Note: the PDK is modified. The flow below ran on ASAP7 with modified .lib files, in which the cells' delays, pin capacitances and power were randomly rescaled. The results are therefore not those of the original ASAP7. The other PDK files (.lef, .gds, wire RC) are unchanged.

==> src/rtl/prog_loader.sv <==
// Boot-time program loader: packs a byte stream into 32-bit words and writes them to instruction memory.
// Optional build macro PROG_LOADER_CHECKSUM_EN adds a trailing mod-256 checksum byte and an error state.
module prog_loader #(
   parameter int MAX_WORDS = 256,
   parameter int CNT_W     = 9
) (
   input  logic             clock,
   input  logic             reset,
   input  logic             start,
   input  logic [CNT_W-1:0] word_count,
   input  logic             halt,
   input  logic             in_valid,
   input  logic [7:0]       in_data,
   output logic             in_ready,
   output logic [31:0]      addr,
   output logic             wr,
   output logic [31:0]      wdata,
   output logic             working,
   output logic             busy,
   output logic             err
);

   typedef enum logic [2:0] {
      IDLE    = 3'd0,
      COLLECT = 3'd1,
      WRITE   = 3'd2,
      RUN     = 3'd3,
      CSUM    = 3'd4,
      ERROR   = 3'd5
   } state_t;

   localparam logic [CNT_W-1:0] MAX_CNT = CNT_W'(MAX_WORDS);
   localparam logic [CNT_W-1:0] ONE     = CNT_W'(1);

`ifdef PROG_LOADER_CHECKSUM_EN
   localparam state_t DONE = CSUM;
`else
   localparam state_t DONE = RUN;
`endif

   state_t state, next;

   logic [CNT_W-1:0] count;
   logic [CNT_W-1:0] idx;
   logic [CNT_W-1:0] idx_next;
   logic [CNT_W-1:0] clamp;
   logic [1:0]       bcnt;
   logic [31:0]      shift;
   logic [31:0]      addr_q;
   logic [31:0]      wdata_q;
   logic [31:0]      word_full;
   logic             last_byte;

`ifdef PROG_LOADER_CHECKSUM_EN
   logic [7:0] sum;
`endif

   assign clamp     = (word_count > MAX_CNT) ? MAX_CNT : word_count;
   assign idx_next  = idx + ONE;
   assign word_full = {shift[23:0], in_data};
   assign last_byte = (bcnt == 2'd3);

   assign addr  = addr_q;
   assign wdata = wdata_q;

   // State register; reset aborts any load in progress.
   always_ff @(posedge clock or posedge reset) begin
      if (reset) begin
         state <= IDLE;
      end else begin
         state <= next;
      end
   end

   // Next-state selection and per-state output strobes.
   always_comb begin
      next     = state;
      in_ready = 1'b0;
      wr       = 1'b0;
      working  = 1'b0;
      busy     = 1'b0;
      err      = 1'b0;
      unique case (state)
         IDLE: begin
            if (start) begin
               next = (clamp == '0) ? DONE : COLLECT;
            end
         end
         COLLECT: begin
            in_ready = 1'b1;
            busy     = 1'b1;
            if (in_valid && last_byte) begin
               next = WRITE;
            end
         end
         WRITE: begin
            wr   = 1'b1;
            busy = 1'b1;
            next = (idx_next == count) ? DONE : COLLECT;
         end
         RUN: begin
            working = 1'b1;
            if (halt) begin
               next = IDLE;
            end
         end
`ifdef PROG_LOADER_CHECKSUM_EN
         CSUM: begin
            in_ready = 1'b1;
            busy     = 1'b1;
            if (in_valid) begin
               next = (in_data == sum) ? RUN : ERROR;
            end
         end
         ERROR: begin
            err = 1'b1;
            if (halt) begin
               next = IDLE;
            end
         end
`endif
         default: begin
            next = IDLE;
         end
      endcase
   end

   // Byte packing, word index and the held write address/data.
   always_ff @(posedge clock or posedge reset) begin
      if (reset) begin
         count   <= '0;
         idx     <= '0;
         bcnt    <= '0;
         shift   <= '0;
         addr_q  <= '0;
         wdata_q <= '0;
      end else begin
         unique case (state)
            IDLE: begin
               if (start) begin
                  count <= clamp;
                  idx   <= '0;
                  bcnt  <= '0;
               end
            end
            COLLECT: begin
               if (in_valid) begin
                  shift <= word_full;
                  bcnt  <= bcnt + 2'd1;
                  if (last_byte) begin
                     addr_q  <= {{(32-CNT_W){1'b0}}, idx};
                     wdata_q <= word_full;
                  end
               end
            end
            WRITE: begin
               idx  <= idx_next;
               bcnt <= '0;
            end
            default: begin
            end
         endcase
      end
   end

`ifdef PROG_LOADER_CHECKSUM_EN
   // Running mod-256 sum of program bytes, restarted on each load.
   always_ff @(posedge clock or posedge reset) begin
      if (reset) begin
         sum <= '0;
      end else if (state == IDLE && start) begin
         sum <= '0;
      end else if (state == COLLECT && in_valid) begin
         sum <= sum + in_data;
      end
   end
`endif

endmodule

==> config.mk <==
export PLATFORM = asap7
export DESIGN_NAME = prog_loader
export DESIGN_NICKNAME = d
export VERILOG_FILES = /design/src/rtl/prog_loader.sv
export SDC_FILE = /design/constraint.sdc
export NUM_CORES = 1
export LEC_CHECK = 0
export BUFFER_PORTS_ARGS = -buffer_cell BUFx4_ASAP7_75t_R
export CORE_ASPECT_RATIO = 0.6
export CORE_UTILIZATION = 50
export CORNER = TC
export DETAILED_ROUTE_END_ITERATION = 16
export PLACE_DENSITY = 0.79
export RECOVER_POWER = 50
export SKIP_LAST_GASP = 1
export SLEW_MARGIN = 40
export SYNTH_ARGS = -nofsm -noshare
export SYNTH_HDL_FRONTEND = slang
export SYNTH_SLANG_ARGS = --single-unit
export TC_NLDM_LIB_FILES = /design/modified/asap7sc7p5t_AO_RVT_TT_nldm_211120.lib /design/modified/asap7sc7p5t_INVBUF_RVT_TT_nldm_220122.lib /design/modified/asap7sc7p5t_OA_RVT_TT_nldm_211120.lib /design/modified/asap7sc7p5t_SIMPLE_RVT_TT_nldm_211120.lib /design/modified/asap7sc7p5t_SEQ_RVT_TT_nldm_220123.lib
export TNS_END_PERCENT = 20
==> constraint.sdc <==
# times in ps, capacitances in fF
create_clock -name clock -period 450 [get_ports clock]
set_clock_uncertainty 15 [all_clocks]
set_input_delay 67.5 -clock clock [delete_from_list [all_inputs] [get_ports clock]]
set_output_delay 67.5 -clock clock [all_outputs]
set_load 10 [all_outputs]
==> asap7_excerpts/config.mk <==
# Some lines of asap7/config.mk
# A value set with ?= is a default, which the design's own settings replace.
export DONT_USE_CELLS          = *x1p*_ASAP7* *xp*_ASAP7*
export DONT_USE_CELLS          += SDF* ICG*
export PLACE_DENSITY ?= 0.60
export MIN_ROUTING_LAYER       ?= M2
export MIN_CLK_ROUTING_LAYER   ?= M4
export MAX_ROUTING_LAYER       ?= M7
==> asap7_excerpts/tech.lef <==
# Some lines of asap7/lef/asap7_tech_1x_201209.lef
LAYER M2
  TYPE ROUTING ;
  DIRECTION HORIZONTAL ;
  WIDTH 0.018 ;
  PITCH 0.045 0.036 ;
END M2
LAYER M3
  TYPE ROUTING ;
  DIRECTION VERTICAL ;
  PITCH 0.036 ;
  WIDTH 0.018 ;
END M3
LAYER M4
  TYPE ROUTING ;
  DIRECTION HORIZONTAL ;
  PITCH 0.048 ;
  WIDTH 0.024 ;
END M4
LAYER M5
  TYPE ROUTING ;
  DIRECTION VERTICAL ;
  PITCH 0.048 ;
  WIDTH 0.024 ;
END M5
LAYER M6
  TYPE ROUTING ;
  DIRECTION HORIZONTAL ;
  PITCH 0.064 ;
  WIDTH 0.032 ;
END M6
LAYER M7
  TYPE ROUTING ;
  DIRECTION VERTICAL ;
  PITCH 0.064 ;
  WIDTH 0.032 ;
  TYPE ROUTING ;
  DIRECTION VERTICAL ;
END M7
# Some lines of asap7/lef/asap7sc7p5t_28_R_1x_220121a.lef
SITE asap7sc7p5t
  CLASS CORE ;
  SIZE 0.054 BY 0.270 ;
END asap7sc7p5t
==> asap7_excerpts/setRC.tcl <==
# Some lines of asap7/setRC.tcl
# Resistance in kohm and capacitance in fF, per um of wire. Final timing uses extracted values instead.
set_layer_rc -layer M2 -resistance 4.62311E-02 -capacitance 1.84542E-01
set_layer_rc -layer M3 -resistance 3.63251E-02 -capacitance 1.53955E-01
set_layer_rc -layer M4 -resistance 2.03083E-02 -capacitance 1.89434E-01
set_layer_rc -layer M5 -resistance 1.93005E-02 -capacitance 1.71593E-01
set_layer_rc -layer M6 -resistance 1.18619E-02 -capacitance 1.76146E-01
set_layer_rc -layer M7 -resistance 1.25311E-02 -capacitance 1.47030E-01
set_wire_rc -signal -resistance 3.23151E-02 -capacitance 1.73323E-01
set_wire_rc -clock -resistance 5.13971E-02 -capacitance 1.44549E-01
==> asap7_excerpts/modified/cells.lib <==
/* Modified .lib (not the original ASAP7 values) */
/* Excerpt of the modified library that the flow read. It holds, for a selection of cell families,
   the type with the most total area after synthesis (run 1). Some cells of the worst setup path
   after synthesis (run 1) are included. Delay tables are given for some arcs of that path, cut to
   the rows and columns near its slews and loads. Further tables are examples, with their first few
   index points only. All files have the units and conditions of the first. Other cells, attributes
   and tables are omitted. */
/* /design/modified/asap7sc7p5t_AO_RVT_TT_nldm_211120.lib (modified) */
library (asap7sc7p5t_AO_RVT_TT_nldm_211120) {
  delay_model : table_lookup;
  capacitive_load_unit (1,ff);
  leakage_power_unit : "1pW";
  time_unit : "1ps";
  voltage_unit : "1V";
  nom_voltage : 0.7;
  lu_table_template (delay_template_7x7_x1) {
    variable_1 : input_net_transition;
    variable_2 : total_output_net_capacitance;
  }
  cell (AOI21x1_ASAP7_75t_R) {
    area : 0.11664;
    leakage_power () {
      value : 176.473;
    }
    pin (Y) {
      direction : output;
      function : "(!A1 * !B) + (!A2 * !B)";
      max_capacitance : 23.04;
      timing () {
        related_pin : "A1";
        timing_sense : negative_unate;
        timing_type : combinational;
        cell_rise (delay_template_7x7_x1) {
          index_1 ("5, 10, 20");
          index_2 ("0.36, 0.72, 1.44");
          values ( \
            "5.92127, 7.02863, 9.15638", \
            "6.8251, 7.92194, 10.0624", \
            "8.17366, 9.49406, 11.8727" \
          );
        }
      }
    }
    pin (A1) {
      direction : input;
      capacitance : 0.867766;
    }
    pin (A2) {
      direction : input;
      capacitance : 0.751365;
    }
    pin (B) {
      direction : input;
      capacitance : 0.884809;
    }
  }
}
/* /design/modified/asap7sc7p5t_INVBUF_RVT_TT_nldm_220122.lib (modified) */
library (asap7sc7p5t_INVBUF_RVT_TT_nldm_211120) {
  lu_table_template (delay_template_7x7_x1) {
    variable_1 : input_net_transition;
    variable_2 : total_output_net_capacitance;
  }
  cell (BUFx2_ASAP7_75t_R) {
    area : 0.0729;
    leakage_power () {
      value : 201.91;
    }
    pin (Y) {
      direction : output;
      function : "A";
      max_capacitance : 92.16;
    }
    pin (A) {
      direction : input;
      capacitance : 0.42208;
    }
  }
  cell (BUFx6f_ASAP7_75t_R) {
    area : 0.1458;
    pin (Y) {
      direction : output;
      function : "A";
      max_capacitance : 184.32;
      timing () {
        related_pin : "A";
        timing_sense : positive_unate;
        timing_type : combinational;
        cell_fall (delay_template_7x7_x1) {
          index_1 ("10, 20");
          index_2 ("2.88, 5.76");
          values ( \
            "14.1486, 15.949", \
            "17.0083, 18.7831" \
          );
        }
      }
    }
    pin (A) {
      direction : input;
      capacitance : 0.950267;
    }
  }
  cell (INVx1_ASAP7_75t_R) {
    area : 0.04374;
    leakage_power () {
      value : 74.6918;
    }
    pin (Y) {
      direction : output;
      function : "!A";
      max_capacitance : 46.08;
      timing () {
        related_pin : "A";
        timing_sense : negative_unate;
        timing_type : combinational;
        cell_rise (delay_template_7x7_x1) {
          index_1 ("5, 10, 20");
          index_2 ("0.72, 1.44");
          values ( \
            "4.55872, 6.49523", \
            "5.74158, 7.66649", \
            "7.65151, 10.0773" \
          );
        }
      }
    }
    pin (A) {
      direction : input;
      capacitance : 0.632327;
    }
  }
}
/* /design/modified/asap7sc7p5t_OA_RVT_TT_nldm_211120.lib (modified) */
library (asap7sc7p5t_OA_RVT_TT_nldm_211120) {
  lu_table_template (delay_template_7x7_x1) {
    variable_1 : input_net_transition;
    variable_2 : total_output_net_capacitance;
  }
  power_lut_template (power_template_7x7_x1) {
    variable_1 : input_transition_time;
    variable_2 : total_output_net_capacitance;
  }
  cell (OA21x2_ASAP7_75t_R) {
    area : 0.10206;
    leakage_power () {
      value : 250.729;
    }
    pin (Y) {
      direction : output;
      function : "(A1 * B) + (A2 * B)";
      max_capacitance : 92.16;
      internal_power () {
        related_pin : "B";
        when : "(!A1 * A2)";
        rise_power (power_template_7x7_x1) {
          index_1 ("5, 10, 20");
          index_2 ("1.44, 2.88");
          values ( \
            "0.156185, 0.163733", \
            "0.152855, 0.160175", \
            "0.149093, 0.152481" \
          );
        }
      }
    }
    pin (A1) {
      direction : input;
      capacitance : 0.610152;
    }
    pin (A2) {
      direction : input;
      capacitance : 0.64338;
    }
    pin (B) {
      direction : input;
      capacitance : 0.629919;
    }
  }
  cell (OAI21x1_ASAP7_75t_R) {
    area : 0.11664;
    pin (Y) {
      direction : output;
      function : "(!A1 * !A2) + (!B)";
      max_capacitance : 46.08;
      timing () {
        related_pin : "A1";
        timing_sense : negative_unate;
        timing_type : combinational;
        cell_rise (delay_template_7x7_x1) {
          index_1 ("5, 10, 20");
          index_2 ("0.72, 1.44");
          values ( \
            "9.29844, 11.8633", \
            "10.6637, 13.2543", \
            "13.4957, 16.2207" \
          );
        }
      }
    }
    pin (A1) {
      direction : input;
      capacitance : 1.22364;
    }
    pin (A2) {
      direction : input;
      capacitance : 1.04775;
    }
    pin (B) {
      direction : input;
      capacitance : 1.37576;
    }
  }
}
/* /design/modified/asap7sc7p5t_SIMPLE_RVT_TT_nldm_211120.lib (modified) */
library (asap7sc7p5t_SIMPLE_RVT_TT_nldm_211120) {
  lu_table_template (delay_template_7x7_x1) {
    variable_1 : input_net_transition;
    variable_2 : total_output_net_capacitance;
  }
  power_lut_template (power_template_7x7_x1) {
    variable_1 : input_transition_time;
    variable_2 : total_output_net_capacitance;
  }
  cell (AND3x1_ASAP7_75t_R) {
    area : 0.08748;
    leakage_power () {
      value : 121.92;
    }
    pin (Y) {
      direction : output;
      function : "(A * B * C)";
      max_capacitance : 46.08;
      timing () {
        related_pin : "C";
        timing_sense : positive_unate;
        timing_type : combinational;
        cell_fall (delay_template_7x7_x1) {
          index_1 ("5, 10");
          index_2 ("0.72, 1.44");
          values ( \
            "13.2429, 15.5927", \
            "14.842, 17.1836" \
          );
        }
      }
    }
    pin (A) {
      direction : input;
      capacitance : 0.524882;
    }
    pin (B) {
      direction : input;
      capacitance : 0.492183;
    }
    pin (C) {
      direction : input;
      capacitance : 0.491538;
    }
  }
  cell (NAND2x1_ASAP7_75t_R) {
    area : 0.08748;
    leakage_power () {
      value : 97.622;
    }
    pin (Y) {
      direction : output;
      function : "(!A) + (!B)";
      max_capacitance : 46.08;
      timing () {
        related_pin : "A";
        timing_sense : negative_unate;
        timing_type : combinational;
        cell_rise (delay_template_7x7_x1) {
          index_1 ("5, 10, 20");
          index_2 ("0.72, 1.44");
          values ( \
            "9.54693, 12.274", \
            "11.1251, 13.9417", \
            "14.4906, 17.2541" \
          );
        }
      }
      internal_power () {
        related_pin : "B";
        rise_power (power_template_7x7_x1) {
          index_1 ("5, 10, 20");
          index_2 ("0.72, 1.44");
          values ( \
            "0.164811, 0.171367", \
            "0.158327, 0.163464", \
            "0.151913, 0.155821" \
          );
        }
      }
    }
    pin (A) {
      direction : input;
      capacitance : 1.11891;
    }
    pin (B) {
      direction : input;
      capacitance : 1.11907;
    }
  }
  cell (NOR3x1_ASAP7_75t_R) {
    area : 0.16038;
    leakage_power () {
      value : 104.928;
    }
    pin (Y) {
      direction : output;
      function : "(!A * !B * !C)";
      max_capacitance : 46.08;
      timing () {
        related_pin : "A";
        timing_sense : negative_unate;
        timing_type : combinational;
        cell_rise (delay_template_7x7_x1) {
          index_1 ("5, 10, 20");
          index_2 ("0.72, 1.44");
          values ( \
            "5.03984, 6.68311", \
            "5.78056, 7.46939", \
            "7.0988, 9.04096" \
          );
        }
      }
    }
    pin (A) {
      direction : input;
      capacitance : 1.13162;
    }
    pin (B) {
      direction : input;
      capacitance : 1.09926;
    }
    pin (C) {
      direction : input;
      capacitance : 1.06227;
    }
  }
  cell (OR2x2_ASAP7_75t_R) {
    area : 0.08748;
    leakage_power () {
      value : 304.878;
    }
    pin (Y) {
      direction : output;
      function : "(A) + (B)";
      max_capacitance : 92.16;
    }
    pin (A) {
      direction : input;
      capacitance : 0.425642;
    }
    pin (B) {
      direction : input;
      capacitance : 0.437442;
    }
  }
  cell (OR5x1_ASAP7_75t_R) {
    area : 0.11664;
    pin (Y) {
      direction : output;
      function : "(A) + (B) + (C) + (D) + (E)";
      max_capacitance : 46.08;
      timing () {
        related_pin : "D";
        timing_sense : positive_unate;
        timing_type : combinational;
        cell_fall (delay_template_7x7_x1) {
          index_1 ("5, 10");
          index_2 ("0.72, 1.44");
          values ( \
            "38.4341, 42.3219", \
            "39.4103, 43.3179" \
          );
        }
      }
    }
    pin (A) {
      direction : input;
      capacitance : 0.433995;
    }
    pin (B) {
      direction : input;
      capacitance : 0.39452;
    }
    pin (C) {
      direction : input;
      capacitance : 0.393125;
    }
    pin (D) {
      direction : input;
      capacitance : 0.393654;
    }
    pin (E) {
      direction : input;
      capacitance : 0.424993;
    }
  }
  cell (TIEHIx1_ASAP7_75t_R) {
    area : 0.04374;
    leakage_power () {
      value : 1.75367;
    }
    pin (H) {
      direction : output;
      function : "1";
    }
  }
  cell (XNOR2x2_ASAP7_75t_R) {
    area : 0.16038;
    leakage_power () {
      value : 406.844;
    }
    pin (Y) {
      direction : output;
      function : "(A * B) + (!A * !B)";
      max_capacitance : 92.16;
      timing () {
        related_pin : "A";
        timing_sense : positive_unate;
        timing_type : combinational;
        when : "B";
        cell_rise (delay_template_7x7_x1) {
          index_1 ("5, 10");
          index_2 ("1.44, 2.88, 5.76");
          values ( \
            "14.9705, 17.4971, 21.8358", \
            "15.7599, 18.286, 22.6257" \
          );
        }
      }
    }
    pin (A) {
      direction : input;
      capacitance : 1.06992;
    }
    pin (B) {
      direction : input;
      capacitance : 1.03438;
    }
  }
}
/* /design/modified/asap7sc7p5t_SEQ_RVT_TT_nldm_220123.lib (modified) */
library (asap7sc7p5t_SEQ_RVT_TT_nldm_220123) {
  lu_table_template (delay_template_7x7) {
    variable_1 : input_net_transition;
    variable_2 : total_output_net_capacitance;
  }
  power_lut_template (passive_power_template_7x1) {
    variable_1 : input_transition_time;
  }
  cell (DFFASRHQNx1_ASAP7_75t_R) {
    area : 0.37908;
    leakage_power () {
      value : 285.669;
    }
    pin (QN) {
      direction : output;
      function : "IQN";
      max_capacitance : 46.08;
      timing () {
        related_pin : "CLK";
        timing_sense : non_unate;
        timing_type : rising_edge;
        cell_fall (delay_template_7x7) {
          index_1 ("5, 10, 20");
          index_2 ("0.72, 1.44");
          values ( \
            "30.8666, 34.2985", \
            "31.8764, 35.3162", \
            "33.8573, 37.298" \
          );
        }
      }
    }
    pin (CLK) {
      direction : input;
      capacitance : 0.546221;
      internal_power () {
        when : "(!D * !RESETN * !SETN * !QN)";
        rise_power (passive_power_template_7x1) {
          index_1 ("5, 10");
          values ( \
            "0.357799, 0.353905" \
          );
        }
      }
    }
    pin (D) {
      direction : input;
      capacitance : 0.662781;
    }
    pin (RESETN) {
      direction : input;
      capacitance : 0.872952;
    }
    pin (SETN) {
      direction : input;
      capacitance : 1.27375;
    }
    ff (IQN,IQNN) {
      clear : "!SETN";
      clocked_on : "CLK";
      next_state : "!D";
      preset : "!RESETN";
    }
  }
}
# results with the modified .lib
# ---- Cells and area after synthesis (run 1), for the excerpt's cell types
# lib_cell count area_um2
set synth_cells_by_type {}
lappend synth_cells_by_type {DFFASRHQNx1 87 32.980}
lappend synth_cells_by_type {OA21x2 50 5.103}
lappend synth_cells_by_type {NAND2x1 47 4.112}
lappend synth_cells_by_type {BUFx2 47 3.426}
lappend synth_cells_by_type {INVx1 69 3.018}
lappend synth_cells_by_type {AND3x1 22 1.925}
lappend synth_cells_by_type {AOI21x1 16 1.866}
lappend synth_cells_by_type {OR2x2 13 1.137}
lappend synth_cells_by_type {XNOR2x2 6 0.962}
lappend synth_cells_by_type {NOR3x1 3 0.481}
lappend synth_cells_by_type {BUFx6f 3 0.437}
lappend synth_cells_by_type {OAI21x1 2 0.233}
lappend synth_cells_by_type {OR5x1 2 0.233}
lappend synth_cells_by_type {TIEHIx1 1 0.044}
lappend synth_cells_by_type {{types not in the excerpt (14)} 79 7.844}
lappend synth_cells_by_type {total 447 63.802}

# ---- Worst setup path after synthesis (run 1), arc by arc
# Ideal clock, no wire load.
dict set report synth_launch {
  path_type {reg-to-reg}
  launch_clk_at_ps 0.0
}
# lib_cell pins edges input_slew_ps output_load_fF arc_delay_ps out_arrival_ps
set synth_path_arcs {}
lappend synth_path_arcs {DFFASRHQNx1 {CLK to QN} {rise to fall} 0.0 0.95 31.0 31.0}
lappend synth_path_arcs {BUFx6f {A to Y} {fall to fall} 13.7 4.72 16.4 47.3}
lappend synth_path_arcs {OR5x1 {D to Y} {fall to fall} 8.1 0.95 40.3 87.6}
lappend synth_path_arcs {BUFx6f {A to Y} {fall to fall} 15.4 5.58 17.4 105.0}
lappend synth_path_arcs {AND3x1 {C to Y} {fall to fall} 8.9 0.46 13.6 118.6}
lappend synth_path_arcs {OR4x1 {C to Y} {fall to fall} 5.8 0.42 29.6 148.3}
lappend synth_path_arcs {OR5x1 {E to Y} {fall to fall} 10.3 1.21 42.7 190.9}
lappend synth_path_arcs {OAI21x1 {A1 to Y} {fall to rise} 17.1 0.66 12.5 203.4}
dict set report synth_capture {
  arrival_ps 203.4
  t_required_ps 421.4
  path_slack_ps 218.0
}

# results with the modified .lib
==> impl_metrics.json, run 1 <==
{
  "cts_resized": 0,
  "grt_pass1_wl_um": 1830,
  "peakVddDrop_v": 0.00521,
  "synthArstFlopShare": 1.00,
  "drtIter0Drc": 94,
  "end_kind": "flip-flop",
  "gp_congestion": 0.561,
  "ys_warn_count": 1,
  "worst-setup-path-type": "reg -> reg",
  "arrival_ps": 336,
  "core-area_sq_um": 126,
  "finalCritPeriodShare": 0.693,
  "p_int_mw": 0.838,
  "drv_slew": 0,
  "wl_per_cell_um": 1.75,
  "synth-main-ff-cell": "DFFASRHQNx1",
  "die_area_sq_um": 178,
  "status": "finished clean",
  "ant_nets": 0,
  "clkPwrFrac": 0.111,
  "root_buffer": "BUFx4",
  "max_cap_violations": 0,
  "worst-endpoint-required_ps": 475,
  "leakagePower_nw": 66.0,
  "die_y_um": 10.8,
  "grt.total_usage": 0.0792,
  "hold_depth": 1,
  "clk_latency_ps": 52,
  "syn_avg_cell_area_sq_um": 0.143,
  "dp_hpwl_um": 844,
  "htreeDepth": 3,
  "grt_max_degree": 51,
  "yosys.area.top_type_share": 0.517,
  "drive_above_1_share": 0.310,
  "ys_ff_latch": 87,
  "max_freq_mhz": 3210,
  "routed_wl_um": 1140,
  "num-fill-cells": 652,
  "cts_tree": "built",
  "ctsHoldBuffers": 0,
  "viasPerCell": 6.45,
  "worst_pin_slew_ps": 254,
  "clkSinkCount": 87,
  "postCtsSetupRepairBufs": 0,
  "combPwrFrac": 0.484,
  "syn-cell-area_sq_um": 63.8,
  "crit_path_max_fanout": 43,
  "swShare": 0.403,
  "rsz0062_at_grt": "no",
  "fin_cells": 651,
  "yosysSeqAreaShare": 0.517,
  "grt_overflow": 0,
  "startpoint_type": "flip-flop",
  "start_util": 0.508,
  "cts_buffer_depth": 2,
  "io_buffers": 66,
  "p_seq_frac": 0.405,
  "first_pass_iters": 3,
  "hold_viol": 0,
  "yosys.area.top_type": "DFFASRHQNx1",
  "rr_worst_depth": 5,
  "synth_area_leaders": "DFFASRHQNx1 (52%), OA21x2 (8.0%), NAND2x1 (6.4%), BUFx2 (5.4%), INVx1 (4.7%)",
  "rows": 32,
  "numCtsBuffers": 9,
  "drcViolationCount": 0,
  "dp.cells": 635,
  "period_minus_slack_ps": 312,
  "finalNetCount": 604,
  "p_switching_mw": 0.565,
  "antenna_cells": 0,
  "min_path_type": "reg -> reg",
  "grt_pass1_vias": 3818,
  "fin_tns_setup_ps": 0,
  "setup_viol": 0,
  "clkTransAtPathRegs_ps": 25,
  "syn_to_final_growth_pct": 17.7,
  "synth_cell_types": 28,
  "die_w_um": 16.6,
  "p_per_area_nw_per_um2": 18700,
  "syn-instance-count": 447,
  "maxSlewHeadroom": 0.207,
  "vias": 4200,
  "io_pins": 91
}
[final cells by class]
class,count,area (sq um),area share
sequential,87,33.0,0.439
multi-input combinational,234,23.4,0.312
timing repair buffer,70,6.98,0.0930
tie,111,4.86,0.0646
inverter,69,3.02,0.0402
tap,64,1.87,0.0248
clock inverter,7,1.08,0.0144
clock buffer,9,0.919,0.0122
[path summary, 6_finish.rpt]
check                             to  slack, ps       from
setup / recovery           wdata[19]        138   state[0]
setup reg to reg           wdata[19]        138   state[0]
max in group asynchronous  wdata[14]        177      reset
min in group asynchronous  wdata[27]         79      reset
hold reg to reg            shift[16]         20  shift[16]
hold / removal             shift[16]         20  shift[16]
[layer usage]
layer / wire length [um] / vias up / track usage
M6: 0 / 0 / 0
M3: 501 / 287 / 0.138
M7: 0 / - / 0
M1: - / 1544 / -
M5: 49 / 0 / 0.0252
M2: 463 / 2311 / 0.197
M4: 128 / 58 / 0.0323
[power groups by stage]
stage | sequential [mW] | clock (mW) | combinational (mW)
after floorplan | 0.556 | 0 | 0.546
after global placement | 0.576 | 0 | 0.679
after detailed placement | 0.578 | 0 | 0.684
after CTS | 0.568 | 0.157 | 0.686
after global routing | 0.574 | 0.162 | 0.701
final | 0.568 | 0.156 | 0.679
[Yosys cell counts (all sizes together) (7+ instances only)]
library cell	n
OA21	50
DFFASRHQN	87
OR4	7
OR3	9
INV	69
XNOR2	7
AOI21	16
AND2	18
OR2	13
AND3	22
NAND2	47
BUF	55
AO21	21
[critical path, stage by stage (launching register included)]
cell and delay, ps:
DFFASRHQNx1 56, INVx1 25, AND3x1 59, AND3x1 32, BUFx3 41, OA21x2 39
[logic make-up (layout without fill, tap and decap cells)]
group	count (synthesis)	count (layout)	synth area share
other	2	111	0.00137
AOI/OAI and AO/OA	97	97	0.157
and+or+nand+nor	124	124	0.177
xor gates and xnor gates	13	13	0.0329
DFF	87	87	0.517
buffers and inverters	124	155	0.115
[metrics by stage]
stage / utilization / instance area [sq um] / worst slack [ps] / hold slack (ps) / power (mW)
floorplan: - / 68.6 / 184 / 19.2 / 1.10
global placement: 0.584 / 73.3 / 153 / 20.5 / 1.25
detailed placement: 0.584 / 73.3 / 150 / 20.8 / 1.26
CTS: 0.600 / 75.3 / 144 / 20.1 / 1.41
global route: 0.599 / 75.1 / 131 / 20.3 / 1.44
finish: 0.599 / 75.1 / 138 / 19.7 / 1.40
[state kept, by name, summed over array words and instances (netlist names)]
name and cells:
addr 9, bcnt 2, count 9, idx 9
shift 24, state 2, wdata 32
[cells in the final DEF (no fill, tap or decap), types with 4 or more instances in the layout]
| master | netlist | routed |
|---|---|---|
| XOR2x2 | 6 | 6 |
| OA21x2 | 50 | 50 |
| TIELOx1 | 1 | 24 |
| OR2x2 | 13 | 13 |
| OR3x1 | 9 | 9 |
| NAND2x1 | 47 | 47 |
| BUFx4 | 0 | 72 |
| XNOR2x2 | 6 | 6 |
| AND3x1 | 22 | 22 |
| AO21x1 | 21 | 21 |
| AND2x2 | 18 | 18 |
| INVx1 | 69 | 69 |
| AO32x1 | 6 | 6 |
| AOI21x1 | 16 | 16 |
| BUFx2 | 47 | 4 |
| DFFASRHQNx1 | 87 | 87 |
| TIEHIx1 | 1 | 87 |
| OR4x1 | 5 | 5 |
Power figures use the tool's default switching activity.
==> run 2: changes to the inputs <==
- PLACE_DENSITY: 0.79 -> 0.82
- clock period: 450 -> 280 ps (I/O delays scaled with it)
# results with the modified .lib
==> run 2 against run 1 <==
Net effect: sequential power up 57%; sequential share of layout area shrank 0.35 points; flip-flop and latch count stayed put; register-to-register slack got worse by 110 ps; non-clock buffer count up 12; design area is 0.80% higher; worst hold slack worse by 16 ps; clock power rose by 54%; die area unchanged; combinational power rose by 66%; critical endpoint is now busy; highest routed layer unchanged.
==> impl_metrics.json, run 2 (same netlist as run 1, synthesis figures left out) <==
{
  "end_kind": "output pin",
  "rr_worst_depth": 5,
  "p_per_area_nw_per_um2": 30000,
  "hold_end": "shift[2]",
  "finalNetCount": 616,
  "num-fill-cells": 651,
  "leakagePower_nw": 68.7,
  "routed_wl_um": 1160,
  "p_switching_mw": 0.906,
  "drcViolationCount": 0,
  "setup_viol": 0,
  "fin_tns_setup_ps": 0,
  "maxSlewHeadroom": 0.463,
  "root_buffer": "BUFx4",
  "rsz0062_at_grt": "no",
  "wl_m2_um": 461,
  "hp-start": "in_data[2]",
  "wl_m3_um": 504,
  "combPwrFrac": 0.500,
  "dp.cells": 645,
  "min_path_type": "in -> reg",
  "rows": 32,
  "max_freq_mhz": 3830,
  "htreeDepth": 3,
  "hold_depth": 2,
  "grt_overflow": 0,
  "die_area_sq_um": 178,
  "clk_latency_ps": 52,
  "syn_to_final_growth_pct": 18.7,
  "final_core_util": 0.603,
  "grt_pass1_wl_um": 1900,
  "dr_wl_m4_um": 146,
  "ant_nets": 0,
  "status": "finished clean",
  "cts_tree": "built",
  "finalCritPeriodShare": 0.933,
  "viasPerCell": 6.40,
  "worst_r2r_endpoint": "state[1]",
  "gp_congestion": 0.559,
  "rrSetupSlack_ps": 29,
  "grt_max_degree": 34,
  "worst-endpoint-required_ps": 223,
  "period_minus_slack_ps": 261,
  "startpoint_type": "flip-flop",
  "p_seq_frac": 0.394,
  "crit_path_max_fanout": 14,
  "drtIter0Drc": 122,
  "dp_hpwl_um": 882,
  "p_int_mw": 1.36,
  "antenna_cells": 0,
  "r2r_start": "idx[4]",
  "die_w_um": 16.6,
  "arrival_ps": 204,
  "power_mw": 2.27,
  "peakVddDrop_v": 0.00850,
  "topRoutingLayerUsed": "M5",
  "wl_per_cell_um": 1.74,
  "core-area_sq_um": 126,
  "grt_pass1_vias": 3910,
  "start_util": 0.508,
  "fin_cells": 663,
  "io_buffers": 66,
  "clkTransAtPathRegs_ps": 24,
  "die_y_um": 10.8,
  "io_pins": 91,
  "final_cell_mix": "DFFASRHQNx1 (87), TIEHIx1 (87), BUFx4 (75)",
  "numCtsBuffers": 9,
  "drv_slew": 0,
  "drive_above_1_share": 0.324,
  "grt.total_usage": 0.0829,
  "hold_viol": 0,
  "crit_path_start": "state[0]",
  "worst-setup-path-type": "reg -> out",
  "max_cap_violations": 0,
  "swShare": 0.399,
  "worst_pin_slew_ps": 172,
  "cts_resized": 0,
  "vias": 4244,
  "cts_buffer_depth": 2,
  "clkSinkCount": 87,
  "clkPwrFrac": 0.106,
  "first_pass_iters": 3,
  "largest_reg_flops": 32
}
==> run 2: cell types whose count changed in the layout (fill, tap and decap cells not counted) <==
cell	before	now
CKINVDCx5p33	1	0
BUFx3	3	8
CKINVDCx6p67	1	0
BUFx4	72	75
INVx2	1	3
INVx3	1	0
BUFx6f	0	1
BUFx2	4	7
INVx6	0	1
==> run 2: area by class of cell <==
cell class / instances / area, sq um / share of cell area
Inverter: 69 / 3.02 / 0.0399
Timing Repair Buffer: 82 / 8.09 / 0.107
Tie cell: 111 / 4.86 / 0.0641
Clock buffer: 9 / 0.919 / 0.0121
Multi-Input combinational cell: 234 / 23.4 / 0.309
Tap cell: 64 / 1.87 / 0.0246
Sequential cell: 87 / 33.0 / 0.436
Clock inverter: 7 / 0.569 / 0.00751
==> run 2: routing by layer <==
layer	GRT usage	up-vias
M1	-	1568
M2	0.202	2287
M3	0.147	330
M4	0.0371	59
M5	0.0242	0
M6	0	0
M7	0	-
==> run 2: worst max-delay path by stage <==
stage,endpoint,cells after the start
floorplan,addr[0],1
global placement,state[1],5
detailed placement,state[1],5
CTS,busy,4
global route,busy,4
finish,busy,4
==> run 2: timing repair <==
| action | in CTS | in global routing |
|---|---|---|
| hold buffers | 1 | 0 |
| hold endpoints to repair | 1 | 0 |
| setup endpoints to repair | 1 | 0 |
| setup buffers | 1 | 0 |
==> run 2: metrics by stage <==
stage          setup slack (ps)  cell area, sq um  hold slack, ps
3_5_place_dp               33.8              74.3            20.4
3_3_place_gp               36.4              74.3            20.4
2_1_floorplan              39.1              68.6            19.2
6_report                   18.7              75.7            3.67
5_1_grt                    11.4              75.7           0.962
4_1_cts                    23.4              75.9            3.49
==> run 2: critical path, stage by stage (launching register included) <==
cell	delay, ps
DFFASRHQNx1	37
BUFx2	27
AND2x2	34
OR2x2	25
BUFx4	28
==> run 2: power groups by stage <==
| stage | sequential, mW | combinational (mW) | clock [mW] |
|---|---|---|---|
| 6_report | 0.894 | 1.13 | 0.241 |
| 5_1_grt | 0.906 | 1.17 | 0.253 |
| 4_1_cts | 0.895 | 1.14 | 0.242 |
| 3_3_place_gp | 0.911 | 1.12 | 0 |
| 2_1_floorplan | 0.893 | 0.877 | 0 |
| 3_5_place_dp | 0.914 | 1.13 | 0 |
==> run 3: changes to the inputs <==
- BUFFER_PORTS_ARGS: -buffer_cell BUFx4_ASAP7_75t_R -> default
- CORE_UTILIZATION: 50 -> 40
- DONT_BUFFER_PORTS: default -> 1
- PLACE_DENSITY: 0.82 -> 0.62
- clock period: 280 -> 320 ps (I/O delays scaled with it)
# results with the modified .lib
==> run 3 against run 2 <==
Net effect: power decreased by 21%; sequential share of layout area increased by 3.1 points; global-route usage down 1.6 points; utilization shrank 14 points; design area down 6.6%.
==> impl_metrics.json, run 3 (same netlist as run 1, synthesis figures left out) <==
{
  "rows": 35,
  "grt_overflow": 0,
  "arrival_ps": 221,
  "p_int_mw": 1.01,
  "crit_buf_inv": 1,
  "grt_pass1_vias": 3587,
  "hold_viol": 0,
  "crit_path_max_incr_delay_ps": 56,
  "antenna_cells": 0,
  "syn_to_final_growth_pct": 10.8,
  "finalCritPeriodShare": 0.889,
  "numCtsBuffers": 9,
  "dp_hpwl_um": 852,
  "clkTransAtPathRegs_ps": 25,
  "grt_max_degree": 88,
  "core-area_sq_um": 154,
  "status": "finished clean",
  "place_area_sq_um": 67.1,
  "min_path_type": "in -> reg",
  "drcViolationCount": 0,
  "worst-setup-path-type": "reg -> out",
  "drive_above_1_share": 0.264,
  "start_util": 0.415,
  "max_cap_violations": 0,
  "grt_pass1_wl_um": 1850,
  "die_y_um": 11.8,
  "p_seq_frac": 0.445,
  "vias": 4047,
  "worst-endpoint-required_ps": 257,
  "p_switching_mw": 0.779,
  "worst_pin_slew_ps": 201,
  "wl_per_cell_um": 1.92,
  "die_w_um": 18.3,
  "end_kind": "output pin",
  "period_minus_slack_ps": 284,
  "r2r_start": "idx[3]",
  "worst_r2r_endpoint": "state[1]",
  "cp_slowest_cell": "DFFASRHQNx1",
  "first_pass_iters": 3,
  "gp_congestion": 0.539,
  "routed_wl_um": 1190,
  "final_cell_mix": "DFFASRHQNx1 (87), TIEHIx1 (87), INVx1 (68)",
  "cp-endpoint": "busy",
  "crit_cells": 3,
  "clkSinkCount": 87,
  "final_cell_area_sq_um": 70.7,
  "rsz0062_at_grt": "no",
  "maxSlewHeadroom": 0.371,
  "io_pins": 91,
  "fin_tns_setup_ps": 0,
  "dp.cells": 578,
  "viasPerCell": 6.54,
  "path_delay_family": "simple AND/OR/NAND/NOR gates",
  "die_area_sq_um": 216,
  "io_buffers": 0,
  "grt.total_usage": 0.0670,
  "clk_latency_ps": 52,
  "startpoint_type": "flip-flop",
  "crit_chain": "INVx1 -> AND2x2 -> OR2x2",
  "setup_viol": 0,
  "cts_tree": "built",
  "rrSetupSlack_ps": 65,
  "clkPwrFrac": 0.124,
  "ant_nets": 0,
  "crit_path_start": "state[0]",
  "drtIter0Drc": 126,
  "htreeDepth": 3,
  "finalNetCount": 567,
  "largest_reg_flops": 32,
  "crit_path_max_fanout": 13,
  "root_buffer": "BUFx4",
  "max_freq_mhz": 3520,
  "rr_worst_depth": 5,
  "peakVddDrop_v": 0.00982,
  "leakagePower_nw": 58.2,
  "cts_buffer_depth": 2,
  "fin_cells": 619,
  "cts_resized": 0,
  "drv_slew": 0,
  "swShare": 0.435,
  "combPwrFrac": 0.431,
  "p_per_area_nw_per_um2": 25300
}
## run 3: cell types whose count changed in the layout (fill, tap and decap cells not counted)
cell and change:
INVx6 +1, BUFx3 -4, BUFx4 -66, BUFx2 +20, BUFx6f +1, INVx2 -2
INVx1 -1, INVx4 -1, CKINVDCx5p33 +1, INVx5 +1
## run 3: metrics by stage
stage	hold slack, ps	worst slack [ps]	power [mW]	utilization
after detailed placement	20.5	68.4	1.58	0.437
after floorplan	19.2	73.1	1.55	-
after global placement	20.2	71.7	1.58	0.437
after global routing	0.0102	25.4	1.84	0.460
final	2.20	35.6	1.79	0.460
after CTS	0.415	34.3	1.80	0.457
## run 3: cell type report
cell class / count / area [sq um]
Tie cell: 111 / 4.86
Sequential cell: 87 / 33.0
Fill cell: 821 / 82.9
Tap cell: 70 / 2.04
Multi-Input combinational cell: 234 / 23.4
Inverter: 69 / 3.03
Clock inverter: 6 / 0.846
Timing Repair Buffer: 33 / 2.61
Clock buffer: 9 / 0.919
## run 3: worst register-to-register path, stage delays in order (launching register included)
cell and delay (ps):
DFFASRHQNx1 50, OR5x1 65, AND3x1 24, OR4x1 30, OR5x1 45, OAI21x1 14
## run 3: how the worst min path moves through the flow
stage	endpoint	start	cells past startpoint
after global placement	shift[18]	shift[18]	1
after detailed placement	shift[18]	shift[18]	1
after CTS	wdata[6]	in_data[6]	2
after global routing	wdata[5]	in_data[5]	2
final	wdata[5]	in_data[5]	2
after floorplan	shift[16]	shift[16]	1
## run 3: layer usage
metal | wire length, um | up-vias | global-route usage
M6 | 0 | 0 | 0
M7 | 0 | - | 0
M1 | - | 1469 | -
M3 | 467 | 281 | 0.109
M2 | 516 | 2241 | 0.170
M4 | 158 | 56 | 0.0386
M5 | 46 | 0 | 0.0161
## run 3: timing repair
| item | 4_1_cts | 5_1_grt |
|---|---|---|
| setup buffers | 0 | 0 |
| hold endpoints to repair | 19 | 43 |
| hold buffers | 19 | 6 |
| endpoints found under the setup margin | 0 | 0 |
## run 3: power groups by stage
stage	clock [mW]	sequential, mW	combinational (mW)
after floorplan	0	0.781	0.767
after global placement	0	0.811	0.765
after detailed placement	0	0.812	0.769
after CTS	0.224	0.798	0.776
after global routing	0.233	0.808	0.799
final	0.221	0.797	0.772
